[src/rtl/comm_pkg.sv]
// Shared constants, state encoding and byte-count helpers for the command engine.
package comm_pkg;

  localparam logic [7:0] OP_READ_EN   = 8'h01;
  localparam logic [7:0] OP_READ_MAP  = 8'h02;
  localparam logic [7:0] OP_WRITE_EN  = 8'h03;
  localparam logic [7:0] OP_WRITE_MAP = 8'h04;
  localparam logic [7:0] OP_READ_IN   = 8'h05;
  localparam logic [7:0] OP_WRITE_ONE = 8'h06;

  localparam logic [7:0] ST_ACK        = 8'hA0;
  localparam logic [7:0] ST_NAK_OPCODE = 8'hE1;
  localparam logic [7:0] ST_NAK_CHAN   = 8'hE2;
  localparam logic [7:0] ST_NAK_CSUM   = 8'hE3;
  localparam logic [7:0] ST_NAK_TMO    = 8'hE4;

  typedef enum logic [2:0] {
    S_IDLE, S_RX_PAYLOAD, S_RX_CSUM, S_EXEC, S_TX
  } state_t;

  // max(1, clog2(inputs)), written as a bounded loop so it folds at elaboration
  function automatic int sel_width(input int inputs);
    int w = 1;
    for (int i = 1; i <= 8; i++)
      if ((1 << i) < inputs) w = i + 1;
    return w;
  endfunction

  function automatic int byte_cnt(input int bits);
    return (bits + 7) / 8;
  endfunction

  function automatic int map_bytes(input int outputs, input int inputs);
    return byte_cnt(sel_width(inputs) * outputs);
  endfunction

  function automatic int en_bytes(input int outputs);
    return byte_cnt(outputs);
  endfunction

  function automatic int in_bytes(input int inputs);
    return byte_cnt(inputs);
  endfunction

  function automatic int max3(input int a, input int b, input int c);
    int m = a;
    if (b > m) m = b;
    if (c > m) m = c;
    return m;
  endfunction

endpackage

[src/rtl/comm_ctrl_if.sv]
// Byte-stream link between the uart rx/tx byte ports and the command engine.
interface comm_ctrl_if;
  logic       rx_valid;
  logic [7:0] rx_data;
  logic       tx_valid;
  logic [7:0] tx_data;
  logic       tx_ready;

  // master: the uart side, slave: the command engine
  modport master (output rx_valid, rx_data, tx_ready, input tx_valid, tx_data);
  modport slave  (input rx_valid, rx_data, tx_ready, output tx_valid, tx_data);
endinterface

[src/rtl/comm_resp_tx.sv]
// Response serialiser: status byte, DATA bytes LSB first, then XOR of all sent bytes.
module comm_resp_tx #(
  parameter int DATA_B = 4
) (
  input  logic              clk,
  input  logic              rst_n,
  input  logic              start,
  input  logic [7:0]        status,
  input  logic [DATA_B*8-1:0] data,
  input  logic [7:0]        nbytes,
  input  logic              tx_ready,
  output logic              tx_valid,
  output logic [7:0]        tx_data,
  output logic              done
);

  logic [DATA_B*8-1:0] shreg;
  logic [7:0]          left;
  logic [7:0]          csum;
  logic                last;
  logic                xfer;

  assign xfer = tx_valid && tx_ready;
  // done fires in the cycle the checksum byte is accepted
  assign done = xfer && last;

  // load on start, advance one byte per accepted transfer
  always_ff @(posedge clk or negedge rst_n) begin
    if (!rst_n) begin
      tx_valid <= 1'b0;
      tx_data  <= 8'h00;
      shreg    <= '0;
      left     <= 8'd0;
      csum     <= 8'h00;
      last     <= 1'b0;
    end else if (start) begin
      tx_valid <= 1'b1;
      tx_data  <= status;
      csum     <= status;
      shreg    <= data;
      left     <= nbytes;
      last     <= 1'b0;
    end else if (xfer) begin
      if (last) begin
        tx_valid <= 1'b0;
        last     <= 1'b0;
      end else if (left != 8'd0) begin
        tx_data <= shreg[7:0];
        csum    <= csum ^ shreg[7:0];
        shreg   <= shreg >> 8;
        left    <= left - 8'd1;
      end else begin
        tx_data <= csum;
        last    <= 1'b1;
      end
    end
  end

endmodule

[src/rtl/comm_ctrl.sv]
// Framed byte command engine: parses opcode/payload/csum, owns selector map and enables.
module comm_ctrl
  import comm_pkg::*;
#(
  parameter int OUTPUT_COUNT   = 16,
  parameter int INPUT_COUNT    = 4,
  parameter int TIMEOUT_CYCLES = 65535,
  localparam int SEL_W         = sel_width(INPUT_COUNT)
) (
  input  logic                          clk,
  input  logic                          rst_n,
  comm_ctrl_if.slave                    bus,
  input  logic [INPUT_COUNT-1:0]        in_pins,
  output logic [SEL_W*OUTPUT_COUNT-1:0] selectors,
  output logic [OUTPUT_COUNT-1:0]       enabled_out,
  output logic                          err_overrun
);

  localparam int MAP_W = SEL_W * OUTPUT_COUNT;
  localparam int MAP_B = map_bytes(OUTPUT_COUNT, INPUT_COUNT);
  localparam int EN_B  = en_bytes(OUTPUT_COUNT);
  localparam int IN_B  = in_bytes(INPUT_COUNT);
  localparam int SHD_B = max3(MAP_B, EN_B, 3);
  localparam int DAT_B = max3(MAP_B, EN_B, IN_B);
  localparam int TMO_W = $clog2(TIMEOUT_CYCLES + 2);

  state_t                  state, state_n;
  logic [7:0]              opcode, plen, pcnt, xacc;
  logic [SHD_B-1:0][7:0]   shadow;
  logic [SHD_B*8-1:0]      shadow_flat;
  logic [TMO_W-1:0]        tmo_cnt;
  logic                    tmo_hit;
  logic [MAP_W-1:0]        sel_q;
  logic [OUTPUT_COUNT-1:0] en_q;
  logic [INPUT_COUNT-1:0]  in_s1, in_s2;
  logic                    op_known;
  logic [7:0]              op_len;
  logic                    ch_ok;
  logic                    rsp_start, rsp_done;
  logic [7:0]              rsp_status, rsp_len;
  logic [DAT_B*8-1:0]      rsp_data;

  assign shadow_flat = shadow;
  assign selectors   = sel_q;
  assign enabled_out = en_q;
  assign tmo_hit     = (tmo_cnt == TMO_W'(TIMEOUT_CYCLES));
  assign ch_ok       = (shadow[0] < 8'(OUTPUT_COUNT));

  // opcode decode of the incoming byte (only meaningful in IDLE)
  always_comb begin
    op_known = 1'b1;
    op_len   = 8'd0;
    case (bus.rx_data)
      OP_READ_EN, OP_READ_MAP, OP_READ_IN: op_len = 8'd0;
      OP_WRITE_EN:  op_len = 8'(EN_B);
      OP_WRITE_MAP: op_len = 8'(MAP_B);
      OP_WRITE_ONE: op_len = 8'd3;
      default:      op_known = 1'b0;
    endcase
  end

  // readback vector, zero padded; sampled by the serialiser when EXEC starts it
  always_comb begin
    rsp_data = '0;
    case (opcode)
      OP_READ_EN:  rsp_data[OUTPUT_COUNT-1:0] = en_q;
      OP_READ_MAP: rsp_data[MAP_W-1:0]        = sel_q;
      OP_READ_IN:  rsp_data[INPUT_COUNT-1:0]  = in_s2;
      default: ;
    endcase
  end

  // next state and response request
  always_comb begin
    state_n    = state;
    rsp_start  = 1'b0;
    rsp_status = 8'h00;
    rsp_len    = 8'd0;
    case (state)
      S_IDLE: if (bus.rx_valid) begin
        if (!op_known) begin
          rsp_start  = 1'b1;
          rsp_status = ST_NAK_OPCODE;
          state_n    = S_TX;
        end else if (op_len == 8'd0) state_n = S_RX_CSUM;
        else                         state_n = S_RX_PAYLOAD;
      end
      S_RX_PAYLOAD: begin
        if (bus.rx_valid) begin
          if (pcnt == plen - 8'd1) state_n = S_RX_CSUM;
        end else if (tmo_hit) begin
          rsp_start  = 1'b1;
          rsp_status = ST_NAK_TMO;
          state_n    = S_TX;
        end
      end
      S_RX_CSUM: begin
        if (bus.rx_valid) begin
          if (bus.rx_data == xacc) state_n = S_EXEC;
          else begin
            rsp_start  = 1'b1;
            rsp_status = ST_NAK_CSUM;
            state_n    = S_TX;
          end
        end else if (tmo_hit) begin
          rsp_start  = 1'b1;
          rsp_status = ST_NAK_TMO;
          state_n    = S_TX;
        end
      end
      S_EXEC: begin
        rsp_start  = 1'b1;
        rsp_status = ST_ACK | opcode;
        state_n    = S_TX;
        case (opcode)
          OP_READ_EN:   rsp_len = 8'(EN_B);
          OP_READ_MAP:  rsp_len = 8'(MAP_B);
          OP_READ_IN:   rsp_len = 8'(IN_B);
          OP_WRITE_ONE: if (!ch_ok) rsp_status = ST_NAK_CHAN;
          default: ;
        endcase
      end
      S_TX: if (rsp_done) state_n = S_IDLE;
      default: state_n = S_IDLE;
    endcase
  end

  // state register
  always_ff @(posedge clk or negedge rst_n) begin
    if (!rst_n) state <= S_IDLE;
    else        state <= state_n;
  end

  // frame capture: opcode, payload shadow, running XOR and inter-byte timer
  always_ff @(posedge clk or negedge rst_n) begin
    if (!rst_n) begin
      opcode  <= 8'h00;
      plen    <= 8'd0;
      pcnt    <= 8'd0;
      xacc    <= 8'h00;
      shadow  <= '0;
      tmo_cnt <= '0;
    end else begin
      if (state == S_IDLE && bus.rx_valid) begin
        opcode  <= bus.rx_data;
        plen    <= op_len;
        pcnt    <= 8'd0;
        xacc    <= bus.rx_data;
        tmo_cnt <= '0;
      end
      if (state == S_RX_PAYLOAD || state == S_RX_CSUM)
        tmo_cnt <= bus.rx_valid ? '0 : tmo_cnt + 1'b1;
      if (state == S_RX_PAYLOAD && bus.rx_valid) begin
        for (int i = 0; i < SHD_B; i++)
          if (pcnt == 8'(i)) shadow[i] <= bus.rx_data;
        pcnt <= pcnt + 8'd1;
        xacc <= xacc ^ bus.rx_data;
      end
    end
  end

  // atomic commit of the validated shadow; padding bits fall off the slices
  always_ff @(posedge clk or negedge rst_n) begin
    if (!rst_n) begin
      sel_q <= '0;
      en_q  <= '0;
    end else if (state == S_EXEC) begin
      case (opcode)
        OP_WRITE_EN:  en_q  <= shadow_flat[OUTPUT_COUNT-1:0];
        OP_WRITE_MAP: sel_q <= shadow_flat[MAP_W-1:0];
        OP_WRITE_ONE:
          for (int c = 0; c < OUTPUT_COUNT; c++)
            if (shadow[0] == 8'(c)) begin
              sel_q[c*SEL_W +: SEL_W] <= shadow[1][SEL_W-1:0];
              en_q[c]                 <= shadow[2][0];
            end
        default: ;
      endcase
    end
  end

  // 2-flop input synchroniser and sticky overrun flag
  always_ff @(posedge clk or negedge rst_n) begin
    if (!rst_n) begin
      in_s1       <= '0;
      in_s2       <= '0;
      err_overrun <= 1'b0;
    end else begin
      in_s1 <= in_pins;
      in_s2 <= in_s1;
      if (state == S_TX && bus.rx_valid) err_overrun <= 1'b1;
    end
  end

  comm_resp_tx #(.DATA_B(DAT_B)) u_resp (
    .clk      (clk),
    .rst_n    (rst_n),
    .start    (rsp_start),
    .status   (rsp_status),
    .data     (rsp_data),
    .nbytes   (rsp_len),
    .tx_ready (bus.tx_ready),
    .tx_valid (bus.tx_valid),
    .tx_data  (bus.tx_data),
    .done     (rsp_done)
  );

endmodule

[src/flat_wrapper.sv]
// flat-port wrapper written by rule: the top's interface ports become plain ports
module comm_ctrl_flat import comm_pkg::*;
#(
  parameter int OUTPUT_COUNT   = 16,
  parameter int INPUT_COUNT    = 4,
  parameter int TIMEOUT_CYCLES = 65535,
  localparam int SEL_W         = sel_width(INPUT_COUNT)
)
  (clk, rst_n, in_pins, selectors, enabled_out, err_overrun, bus_rx_valid, bus_rx_data, bus_tx_ready, bus_tx_valid, bus_tx_data);
  comm_ctrl_if bus_i ();
  input  logic clk;
  input  logic rst_n;
  input  logic [INPUT_COUNT-1:0] in_pins;
  output logic [SEL_W*OUTPUT_COUNT-1:0] selectors;
  output logic [OUTPUT_COUNT-1:0] enabled_out;
  output logic err_overrun;
  input wire logic [$bits(bus_i.rx_valid)-1:0] bus_rx_valid;
  input wire logic [$bits(bus_i.rx_data)-1:0] bus_rx_data;
  input wire logic [$bits(bus_i.tx_ready)-1:0] bus_tx_ready;
  output wire logic [$bits(bus_i.tx_valid)-1:0] bus_tx_valid;
  output wire logic [$bits(bus_i.tx_data)-1:0] bus_tx_data;
  assign bus_i.rx_valid = bus_rx_valid;
  assign bus_i.rx_data = bus_rx_data;
  assign bus_i.tx_ready = bus_tx_ready;
  assign bus_tx_valid = bus_i.tx_valid;
  assign bus_tx_data = bus_i.tx_data;
  comm_ctrl #(.OUTPUT_COUNT(OUTPUT_COUNT), .INPUT_COUNT(INPUT_COUNT), .TIMEOUT_CYCLES(TIMEOUT_CYCLES)) u_core (.clk(clk), .rst_n(rst_n), .bus(bus_i), .in_pins(in_pins), .selectors(selectors), .enabled_out(enabled_out), .err_overrun(err_overrun));
endmodule
[config.mk]
export PLATFORM = asap7
export DESIGN_NAME = comm_ctrl_flat
export DESIGN_NICKNAME = d
export VERILOG_FILES = /design/src/rtl/comm_pkg.sv /design/src/rtl/comm_ctrl_if.sv /design/src/rtl/comm_resp_tx.sv /design/src/rtl/comm_ctrl.sv /design/src/flat_wrapper.sv
export SDC_FILE = /design/constraint.sdc
export NUM_CORES = 1
export LEC_CHECK = 0
export BUFFER_PORTS_ARGS = -buffer_cell BUFx2_ASAP7_75t_R
export CAP_MARGIN = 0
export CORE_ASPECT_RATIO = 0.8
export CORE_MARGIN = 3
export CORE_UTILIZATION = 60
export CORNER = BC
export CTS_BUF_LIST = BUFx8_ASAP7_75t_R BUFx16f_ASAP7_75t_R
export DETAILED_ROUTE_END_ITERATION = 8
export PLACE_DENSITY_LB_ADDON = 0.05
export SYNTH_ARGS = -nofsm -noshare
export SYNTH_HDL_FRONTEND = slang
export SYNTH_HIERARCHICAL = 1
export SYNTH_MINIMUM_KEEP_SIZE = 0
export SYNTH_SLANG_ARGS = --single-unit
[constraint.sdc]
# times in ps, capacitances in fF
create_clock -name clk -period 980 [get_ports clk]
set_input_delay 98 -clock clk [delete_from_list [all_inputs] [get_ports clk]]
set_output_delay 98 -clock clk [all_outputs]
set_load 5 [all_outputs]
==> metrics.md, run 1 <==
| Metric | Value |
|---|---|
| CP max stage delay | 120 ps |
| H-tree levels | 4 |
| Placed inst area | 176 um^2 |
| Tmin final | 560 ps |
| Worst-path clk slew | 11 ps |
| WL M2 | 1.42 mm |
| CP dominant cell by count | OR3x1 |
| Setup Skew | 7.16 ps |
| Crit path launch | u_core/state[1]$_DFFE_PN0P_ |
| CTS tree | built |
| Synth Area per Inst | 0.142 um^2 |
| CP endpoint kind | register |
| Initial DRT Pass Iterations | 4 |
| Die width | 24.7 um |
| First-pass GRT wire length | 5.84 mm |
| Root buffer cell | BUFx8 |
| Worst slew pin tran | 242 ps |
| Vias in the first global route | 10100 |
| Clock sinks | 194 |
| Final #Nets | 1390 |
| Final setup vio count | 0 |
| TNS Setup | 0 ps |
| Drt initial violations | 472 |
| Leakage | 0.0944 uW |
| Worst Path Arrival | 603 ps |
| Worst Path Max Fanout | 67 |
| Gp weighted congestion | 0.599 |
| Chip height | 21.0 um |
| FILL cells | 1472 |
| Fin. max-slew vios | 0 |
| Placed insts | 1462 |
| Mapped cell area | 168 um^2 |
| Async S/R FF share, synth | 1.00 |
| Via count | 12300 |
| Non-filler cells, final | 1495 |
| Fin crit share | 0.571 |
| M4 WL post-DR | 547 um |
| Area of the core | 272 um^2 |
| Avg WL per Cell | 2.61 um |
| HP Start | u_core/in_s1[0]$_DFF_PN0_ |
| Total Wirelength | 3.91 mm |
| Port Buffers | 73 |
| Latest clock arrival within the worst-skew pair | 63 ps |
| N_diodes | 0 |
| Ys Warns | 34 |
| Layout cell share with drive strength beyond 1 | 0.199 |
| Setup Fix Bufs, Post-CTS | 0 |
| Simple-gate share of the synthesized area | 0.208 |
| Maximum VDD drop | 2.37 mV |
| Final Cell Area | 183 um^2 |
| Max-cap violation count | 0 |
| Starting density of the core | 0.617 |
| Compound-Gate Fraction of Synth Area | 0.248 |
| Peak Freq | 1790 MHz |
| Overall Power | 1050 uW |
| Remaining DRCs | 0 |
| Post-synth top flop | DFFASRHQNx1 |
| Worst hold path type | register to register |
| Routed vias/inst | 8.24 |
| XOR/XNOR Fraction of Synth Area | 0.0143 |
| Crit path kind | register to register |
| Detail Route Antenna Nets | 0 |
| Grt ovf | 0 |
| Resized cells post-CTS | 0 |
| Post-synthesis adder-cell area fraction | 0 |
| Area growth from synthesis to layout | 8.96% |
| Pwr dens | 5720 nW/um^2 |
| Status | finished clean |
| Rows | 54 |
| CTS Buf Count | 17 |
| Routed wl M3 | 1.85 mm |
| Final hold violations | 0 |
| Max_slew headroom | 0.244 |
| Yosys reg bits | 194 |
| Unrepaired setup endpoints after global routing | no |
| Worst r2r src | u_core/state[1]$_DFFE_PN0P_ |
| Largest net degree at the start of global routing | 125 |
| Worst Path Required | 1023 ps |
| Post-synth cell types | 49 |
| Clock tree buffer depth | 2 |
| Gr usage total | 0.0882 |
| CP Launch Type | register |
| Post-Synthesis Cells | 1181 |
| Crit path cell chain | NAND2x1, NOR2x1, AO21x1, OR3x1, BUFx3, INVx2, AND5x1, OR3x1, OA211x2 |
| Top Ports | 74 |
| Main combinational cell family by area after synthesis | compound AO/OA/AOI/OAI gates |
| Hold buffer count at CTS | 0 |
| Sequential area share after synthesis | 0.437 |
| DP HPWL | 2.85 mm |
| Die ar. | 518 um^2 |
| Slowest cell on crit path | INVx2 |
-- synth_stat cells (11+ instances only) --
master       count  share of area
AND2x2          40          0.021
AND3x1          24          0.012
AND4x1          28          0.017
AND5x1          14         0.0097
AO21x1         119          0.062
AO22x1          23          0.018
AOI21x1         42          0.029
BUFx2           50          0.022
BUFx3           28          0.015
BUFx6f          11         0.0095
DFFASRHQNx1    194           0.44
INVx1          133          0.035
NAND2x1         45          0.023
NOR2x1         104          0.054
OA211x2         42          0.029
OA21x2          29          0.018
OAI21x1         39          0.027
OAI22x1         21          0.018
OR3x1           42          0.022
OR4x1           36          0.022
-- cell type report --
| type | count | area (um^2) | share of cell area |
|---|---|---|---|
| well taps | 108 | 3.15 | 0.0172 |
| multi-input cells | 748 | 79.0 | 0.431 |
| tie cells | 199 | 8.70 | 0.0475 |
| inverters | 137 | 6.09 | 0.0333 |
| clock buffers | 18 | 5.48 | 0.0299 |
| flip-flops and latches | 194 | 73.5 | 0.401 |
| repair buffers | 77 | 5.99 | 0.0327 |
| clock inverters | 14 | 1.31 | 0.00716 |
-- final timing paths --
check | endpoint | slack (ps) | depth (start not counted)
min in group asynchronous | u_core/u_resp/shreg[11]$_DFFE_PN0P_ | 44 | 1
hold / removal | u_core/in_s2[0]$_DFF_PN0_ | 32 | 1
hold reg to reg | u_core/in_s2[0]$_DFF_PN0_ | 32 | 1
setup / recovery | u_core/u_resp/shreg[0]$_DFFE_PN0P_ | 420 | 9
setup reg to reg | u_core/u_resp/shreg[0]$_DFFE_PN0P_ | 420 | 9
max in group asynchronous | u_core/xacc[3]$_DFFE_PN0P_ | 773 | 3
-- layer usage --
metal	GRT usage	share of wire	up-vias
M5	0.0169	0.024	2
M3	0.167	0.47	999
M1	-	-	4310
M4	0.0277	0.14	82
M2	0.220	0.36	6922
M6	0	0	0
M7	0	0	-
-- power by group --
part	leakage [uW]	total, uW	internal (uW)	switching, uW
clock	0.00630	298	168	130
combinational	0.0662	343	169	173
sequential	0.0219	409	334	74.3
total	0.0944	1050	671	378
-- layout by cell type, fill, tap and decap left out, drive strengths merged, types with 4 or more instances in the layout --
cell and n:
AND2 41, OR2 10, OR3 42, NAND3 8
XOR2 6, INV 150, OAI22 21, NOR2 105
OAI21 39, TIEHI 194, OA22 6, OR4 36
AOI22 4, BUF 95, AO21 121, DFFASRHQN 194
OA221 4, AND5 14, AOI221 4, AND4 31
OR5 8, XNOR2 9, AND3 24, TIELO 5
OA211 42, NAND2 49, AO221 8, AO22 23
OA21 29, AO32 10, AOI21 42
-- cell families (layout without fill, tap and decap cells) --
group | count (synthesis) | count (layout)
simple gates | 369 | 369
compound gates | 364 | 364
buf+inv | 236 | 246
flops | 194 | 194
xor+xnor | 15 | 15
other cells | 3 | 199
-- state kept, by name (all words and copies together), names as in the netlist --
name and flops:
u_core/shadow 32, u_core/enabled_out 16, u_core/selectors 32, u_core/tmo_cnt 17, u_core/in_s1 4, u_core/opcode 8
u_core/u_resp/left 8, u_core/u_resp/shreg 32, u_core/xacc 8, u_core/state 3, u_core/in_s2 4, u_core/pcnt 8
u_core/u_resp/csum 8, u_core/u_resp/last 1, u_core/err_overrun 1, u_core/u_resp/tx_data 8, u_core/u_resp/tx_valid 1, u_core/plen 3
-- stage by stage --
step                      hold slack [ps]  utilization  setup slack, ps
final                                31.6        0.673              420
after global routing                 31.9        0.673              419
after CTS                            31.4        0.672              461
after detailed placement             33.8        0.647              424
after global placement               33.4        0.647              427
after floorplan                      30.8            -              602
-- worst max-delay path, delay by kind of cell, from the launching register on --
kind | cells | cell delay, ps
AOI/OAI and AO/OA | 2 | 57
DFF | 1 | 67
buffers and inverters | 2 | 157
and+or+nand+nor | 5 | 191
Power figures use the tool's default switching activity.
==> run 2, diff against run 1 <==
==> constraint.sdc (replaced) <==
# times in ps, capacitances in fF
create_clock -name clk -period 566 [get_ports clk]
set_input_delay 56.6 -clock clk [delete_from_list [all_inputs] [get_ports clk]]
set_output_delay 56.6 -clock clk [all_outputs]
set_load 5 [all_outputs]
==> run 2 against run 1 <==
  * Critical path depth down 1
  * Count of clock-buffer cells in the layout down 1
  * Die area unchanged
  * Global-route usage is essentially flat
  * Combinational power rose by 73%
  * Total power is 72% higher
  * Design area unchanged
  * Wire length up 0.61%
  * Critical endpoint is now u_core/u_resp/shreg[14]$_DFFE_PN0P_
==> metrics.md, run 2 (synthesis gave the netlist of run 1 again) <==
| Metric | Value |
|---|---|
| Status | finished clean |
| Final #Nets | 1396 |
| Peak Freq | 2380 MHz |
| Worst-path clk slew | 13 ps |
| Worst Path Arrival | 464 ps |
| Total Wirelength | 3.93 mm |
| Sequential power share | 0.392 |
| Crit path kind | register to register |
| Gr usage total | 0.0885 |
| H-tree levels | 4 |
| Top Ports | 74 |
| First-pass GRT wire length | 5.88 mm |
| Worst slew pin tran | 245 ps |
| Footprint of the multi-input gates | 79.0 um^2 |
| Final hold violations | 0 |
| Port Buffers | 73 |
| Die ar. | 518 um^2 |
| Drt initial violations | 337 |
| Hold buffer count at CTS | 4 |
| Detail Route Antenna Nets | 0 |
| Remaining DRCs | 0 |
| CP dominant cell by count | NAND2x1 |
| Hold WS | 5.74 ps |
| Setup Skew | 6.15 ps |
| Largest net degree at the start of global routing | 105 |
| Max-cap violation count | 0 |
| N_diodes | 0 |
| CTS tree | built |
| Area taken by flip-flops and latches | 73.5 um^2 |
| Grt ovf | 0 |
| Clock sinks | 194 |
| CTS Buf Count | 17 |
| Power share of the clock group | 0.279 |
| Rows | 54 |
| Leakage | 0.0944 uW |
| Latest clock arrival within the worst-skew pair | 62 ps |
| Layout cell share with drive strength beyond 1 | 0.203 |
| Starting density of the core | 0.617 |
| FILL cells | 1457 |
| Comb power frac | 0.329 |
| Setup Fix Bufs, Post-CTS | 0 |
| Net Switching | 654 uW |
| Sw Ratio | 0.362 |
| Maximum VDD drop | 3.86 mV |
| Die width | 24.7 um |
| Worst hold path type | input port to register |
| CP endpoint kind | register |
| Final setup vio count | 0 |
| Crit path cell chain | NAND2x1, NOR2x1, AO21x1, OR3x1, BUFx3, AO31x2, NAND2x1, OA211x2 |
| Resized cells post-CTS | 0 |
| Via count | 12200 |
| Worst Path Required | 611 ps |
| Avg WL per Cell | 2.62 um |
| Root buffer cell | BUFx8 |
| DP HPWL | 2.91 mm |
| Max_slew headroom | 0.236 |
| Fin crit share | 0.741 |
| Area of the core | 272 um^2 |
| Most frequent cells in the layout | 194 x DFFASRHQNx1, 194 x TIEHIx1, 134 x INVx1 |
| Unrepaired setup endpoints after global routing | no |
| Overall Power | 1810 uW |
| TNS Setup | 0 ps |
| Clock tree buffer depth | 2 |
| Pwr dens | 9850 nW/um^2 |
| Int Power | 1150 uW |
| Slowest cell on crit path | DFFASRHQNx1 |
| Fin. max-slew vios | 0 |
| Gp weighted congestion | 0.599 |
| Chip height | 21.0 um |
| Area growth from synthesis to layout | 8.96% |
| CP Launch Type | register |
| Initial DRT Pass Iterations | 4 |
| Vias in the first global route | 10300 |
| Worst Path Max Fanout | 62 |
| Tmin final | 419 ps |
| CP max stage delay | 67 ps |
| Routed vias/inst | 8.15 |
-- run 2: layout make-up --
type                    count  area share
multi-input cells         748       0.431
tie cells                 199      0.0475
clock inverters            14     0.00716
repair buffers             83      0.0337
clock buffers              17      0.0290
flip-flops and latches    194       0.401
inverters                 137      0.0333
well taps                 108      0.0172
-- run 2: critical path: cells and delay by family, from the launching register on --
family          cells  cell delay, ps
flops               1              67
buf+inv             1              48
simple gates        4             143
compound gates      3             108
-- run 2: through the flow --
step           instances  utilization  area [um^2]  worst slack, ps
3_5_place_dp        1465        0.647          176              173
3_3_place_gp        1465        0.647          176              174
5_1_grt             1500        0.673          183              141
2_1_floorplan       1377            -          177              230
4_1_cts             1500        0.673          183              172
6_report            1500        0.673          183              147
-- run 2: power groups by stage --
stage	logic [uW]	registers [uW]	clock network, uW
after detailed placement	588	713	0
after global placement	583	713	0
after floorplan	556	681	0
after CTS	590	706	506
final	594	708	504
after global routing	618	714	520
-- run 2: routing by layer --
metal	GRT usage	routed length [um]	vias to the layer above
M1	-	-	4321
M2	0.207	1390	6770
M3	0.167	1840	1031
M4	0.0386	582	92
M5	0.0213	119	4
M6	0	0	4
M7	0	3	-
-- run 2: path summary, 6_finish.rpt --
kind                                                   from                                  end  slack [ps]  cells after the start
worst max-delay path            u_core/state[1]$_DFFE_PN0P_  u_core/u_resp/shreg[14]$_DFFE_PN0P_         147                      8
worst min-delay path                             in_pins[0]            u_core/in_s1[0]$_DFF_PN0_           6                      2
worst max register to register  u_core/state[1]$_DFFE_PN0P_  u_core/u_resp/shreg[14]$_DFFE_PN0P_         147                      8
worst min register to register    u_core/in_s1[3]$_DFF_PN0_            u_core/in_s2[3]$_DFF_PN0_          31                      1
max in group asynchronous                             rst_n        u_core/shadow[26]$_DFFE_PN0P_         384                      2
min in group asynchronous                             rst_n  u_core/u_resp/shreg[19]$_DFFE_PN0P_          24                      1
==> run 3, diff against run 2 <==
==> constraint.sdc (replaced) <==
# times in ps, capacitances in fF
create_clock -name clk -period 420 [get_ports clk]
set_input_delay 42 -clock clk [delete_from_list [all_inputs] [get_ports clk]]
set_output_delay 42 -clock clk [all_outputs]
set_load 5 [all_outputs]
==> run 3 against run 2 <==
  * Via count is 2.0% higher
  * Worst setup slack worse by 88 ps
  * Core utilization is 0.86 points higher
  * Clock power is 43% higher
  * Combinational power is 35% higher
  * Count of clock-buffer cells in the layout is 1 higher
  * Register-to-register slack worse by 88 ps
  * Wire length is 1.7% higher
  * Total power is 37% higher
  * Largest cell class unchanged
==> metrics.md, run 3 (synthesis gave the netlist of run 1 again) <==
| Metric | Value |
|---|---|
| Area of the core | 272 um^2 |
| Worst slew pin tran | 186 ps |
| CP max stage delay | 55 ps |
| TNS Setup | 0 ps |
| Die ar. | 518 um^2 |
| Top Ports | 74 |
| N_diodes | 0 |
| Avg WL per Cell | 2.64 um |
| Placed insts | 1472 |
| Initial DRT Pass Iterations | 4 |
| Routed vias/inst | 8.24 |
| CTS tree | built |
| Fin. max-slew vios | 0 |
| CTS Buf Count | 17 |
| Leakage | 0.0960 uW |
| Status | finished clean |
| Area growth from synthesis to layout | 10.4% |
| Gr usage total | 0.0905 |
| WP buf/inv | 3 |
| Setup Skew | 6.41 ps |
| Grt ovf | 0 |
| Tmin final | 362 ps |
| Rows | 54 |
| Max-cap violation count | 0 |
| First-pass GRT wire length | 6.01 mm |
| DP HPWL | 2.95 mm |
| Gp weighted congestion | 0.591 |
| Starting density of the core | 0.617 |
| FILL cells | 1417 |
| Final setup vio count | 0 |
| Resized cells post-CTS | 0 |
| Crit. path cell count | 9 |
| Worst Path Arrival | 405 ps |
| Via count | 12500 |
| Maximum VDD drop | 5.87 mV |
| Detail Route Antenna Nets | 0 |
| R2R cell count | 9 |
| Fin crit share | 0.862 |
| Max_slew headroom | 0.419 |
| Clock tree buffer depth | 2 |
| Chip height | 21.0 um |
| Most frequent cells in the layout | 194 x DFFASRHQNx1, 194 x TIEHIx1, 132 x INVx1 |
| Crit path cell chain | OR4x1, OR5x1, INVx1, AND2x2, OR3x1, INVx2, BUFx6f, OA211x2, AOI211x1 |
| Final hold violations | 0 |
| Peak Freq | 2760 MHz |
| Latest clock arrival within the worst-skew pair | 62 ps |
| Crit path kind | register to register |
| Root buffer cell | BUFx8 |
| CP endpoint kind | register |
| Vias in the first global route | 10400 |
| Unrepaired setup endpoints after global routing | no |
| Layout cell share with drive strength beyond 1 | 0.212 |
| Final #Nets | 1407 |
| Largest net degree at the start of global routing | 79 |
| Pwr dens | 13300 nW/um^2 |
| Worst hold path type | input port to asynchronous set/reset pin |
| Total Wirelength | 4.00 mm |
| Drt initial violations | 388 |
| Die width | 24.7 um |
| Worst-path clk slew | 15 ps |
| Worst Path Max Fanout | 47 |
| Cell family with most CP delay | simple AND/OR/NAND/NOR gates |
| Port Buffers | 73 |
| Remaining DRCs | 0 |
| Slowest cell on crit path | OA211x2 |
| Non-filler cells, final | 1512 |
| Worst Path Required | 463 ps |
| H-tree levels | 4 |
| Clock sinks | 194 |
| CP Launch Type | register |
-- run 3: worst register-to-register path, stage by stage (launching register included) --
cell	delay, ps
DFFASRHQNx1	51
OR4x1	48
OR5x1	43
INVx1	14
AND2x2	22
OR3x1	24
INVx2	21
BUFx6f	25
OA211x2	86
AOI211x1	12
-- run 3: per-layer routing --
metal  routed length, um  share of wire  GRT usage
M2                  1450           0.36      0.219
M3                  1910           0.48      0.177
M4                   543           0.14     0.0275
M5                    96          0.024     0.0176
M6                     0              0          0
M7                     0              0          0
-- run 3: final timing paths --
check	start	end	slack (ps)
max in group asynchronous	rst_n	u_core/enabled_out[4]$_DFFE_PN0P_	290
min in group clk	in_pins[0]	u_core/in_s1[0]$_DFF_PN0_	2
worst min register to register	u_core/in_s1[0]$_DFF_PN0_	u_core/in_s2[0]$_DFF_PN0_	31
worst max register to register	u_core/tmo_cnt[0]$_DFFE_PN0P_	u_core/u_resp/shreg[11]$_DFFE_PN0P_	58
worst max-delay path	u_core/tmo_cnt[0]$_DFFE_PN0P_	u_core/u_resp/shreg[11]$_DFFE_PN0P_	58
worst min-delay path	rst_n	u_core/u_resp/csum[5]$_DFFE_PN0P_	2
-- run 3: stage by stage --
stage / area (um^2) / power (uW) / utilization / setup WS, ps / hold slack [ps]
final: 186 / 2480 / 0.681 / 58.1 / 1.73
after floorplan: 177 / 1670 / - / 98.4 / 25.1
after global routing: 186 / 2540 / 0.681 / 61.7 / 0.295
after global placement: 177 / 1740 / 0.650 / 67.1 / 31.2
after CTS: 186 / 2470 / 0.681 / 79.6 / 0.0981
after detailed placement: 177 / 1750 / 0.650 / 66.8 / 32.1
-- run 3: power breakdown --
part | leakage [uW] | switching [uW] | total (uW) | internal [uW]
sequential | 0.0219 | 172 | 952 | 780
clock | 0.00664 | 321 | 721 | 399
combinational | 0.0675 | 411 | 803 | 392
-- run 3: what timing repair did --
item | in CTS | in global routing
hold endpoints to repair | 4 | 0
hold buffers | 8 | 0
setup buffers | 0 | 0
-- run 3: layout make-up --
cell class              instances  area (um^2)  share of cell area
multi-input cells             748         79.0               0.426
flip-flops and latches        194         73.5               0.396
tie cells                     199         8.70              0.0469
repair buffers                 94         7.19              0.0387
inverters                     137         6.09              0.0328
clock buffers                  18         5.48              0.0295
well taps                     108         3.15              0.0170
clock inverters                14         2.46              0.0133
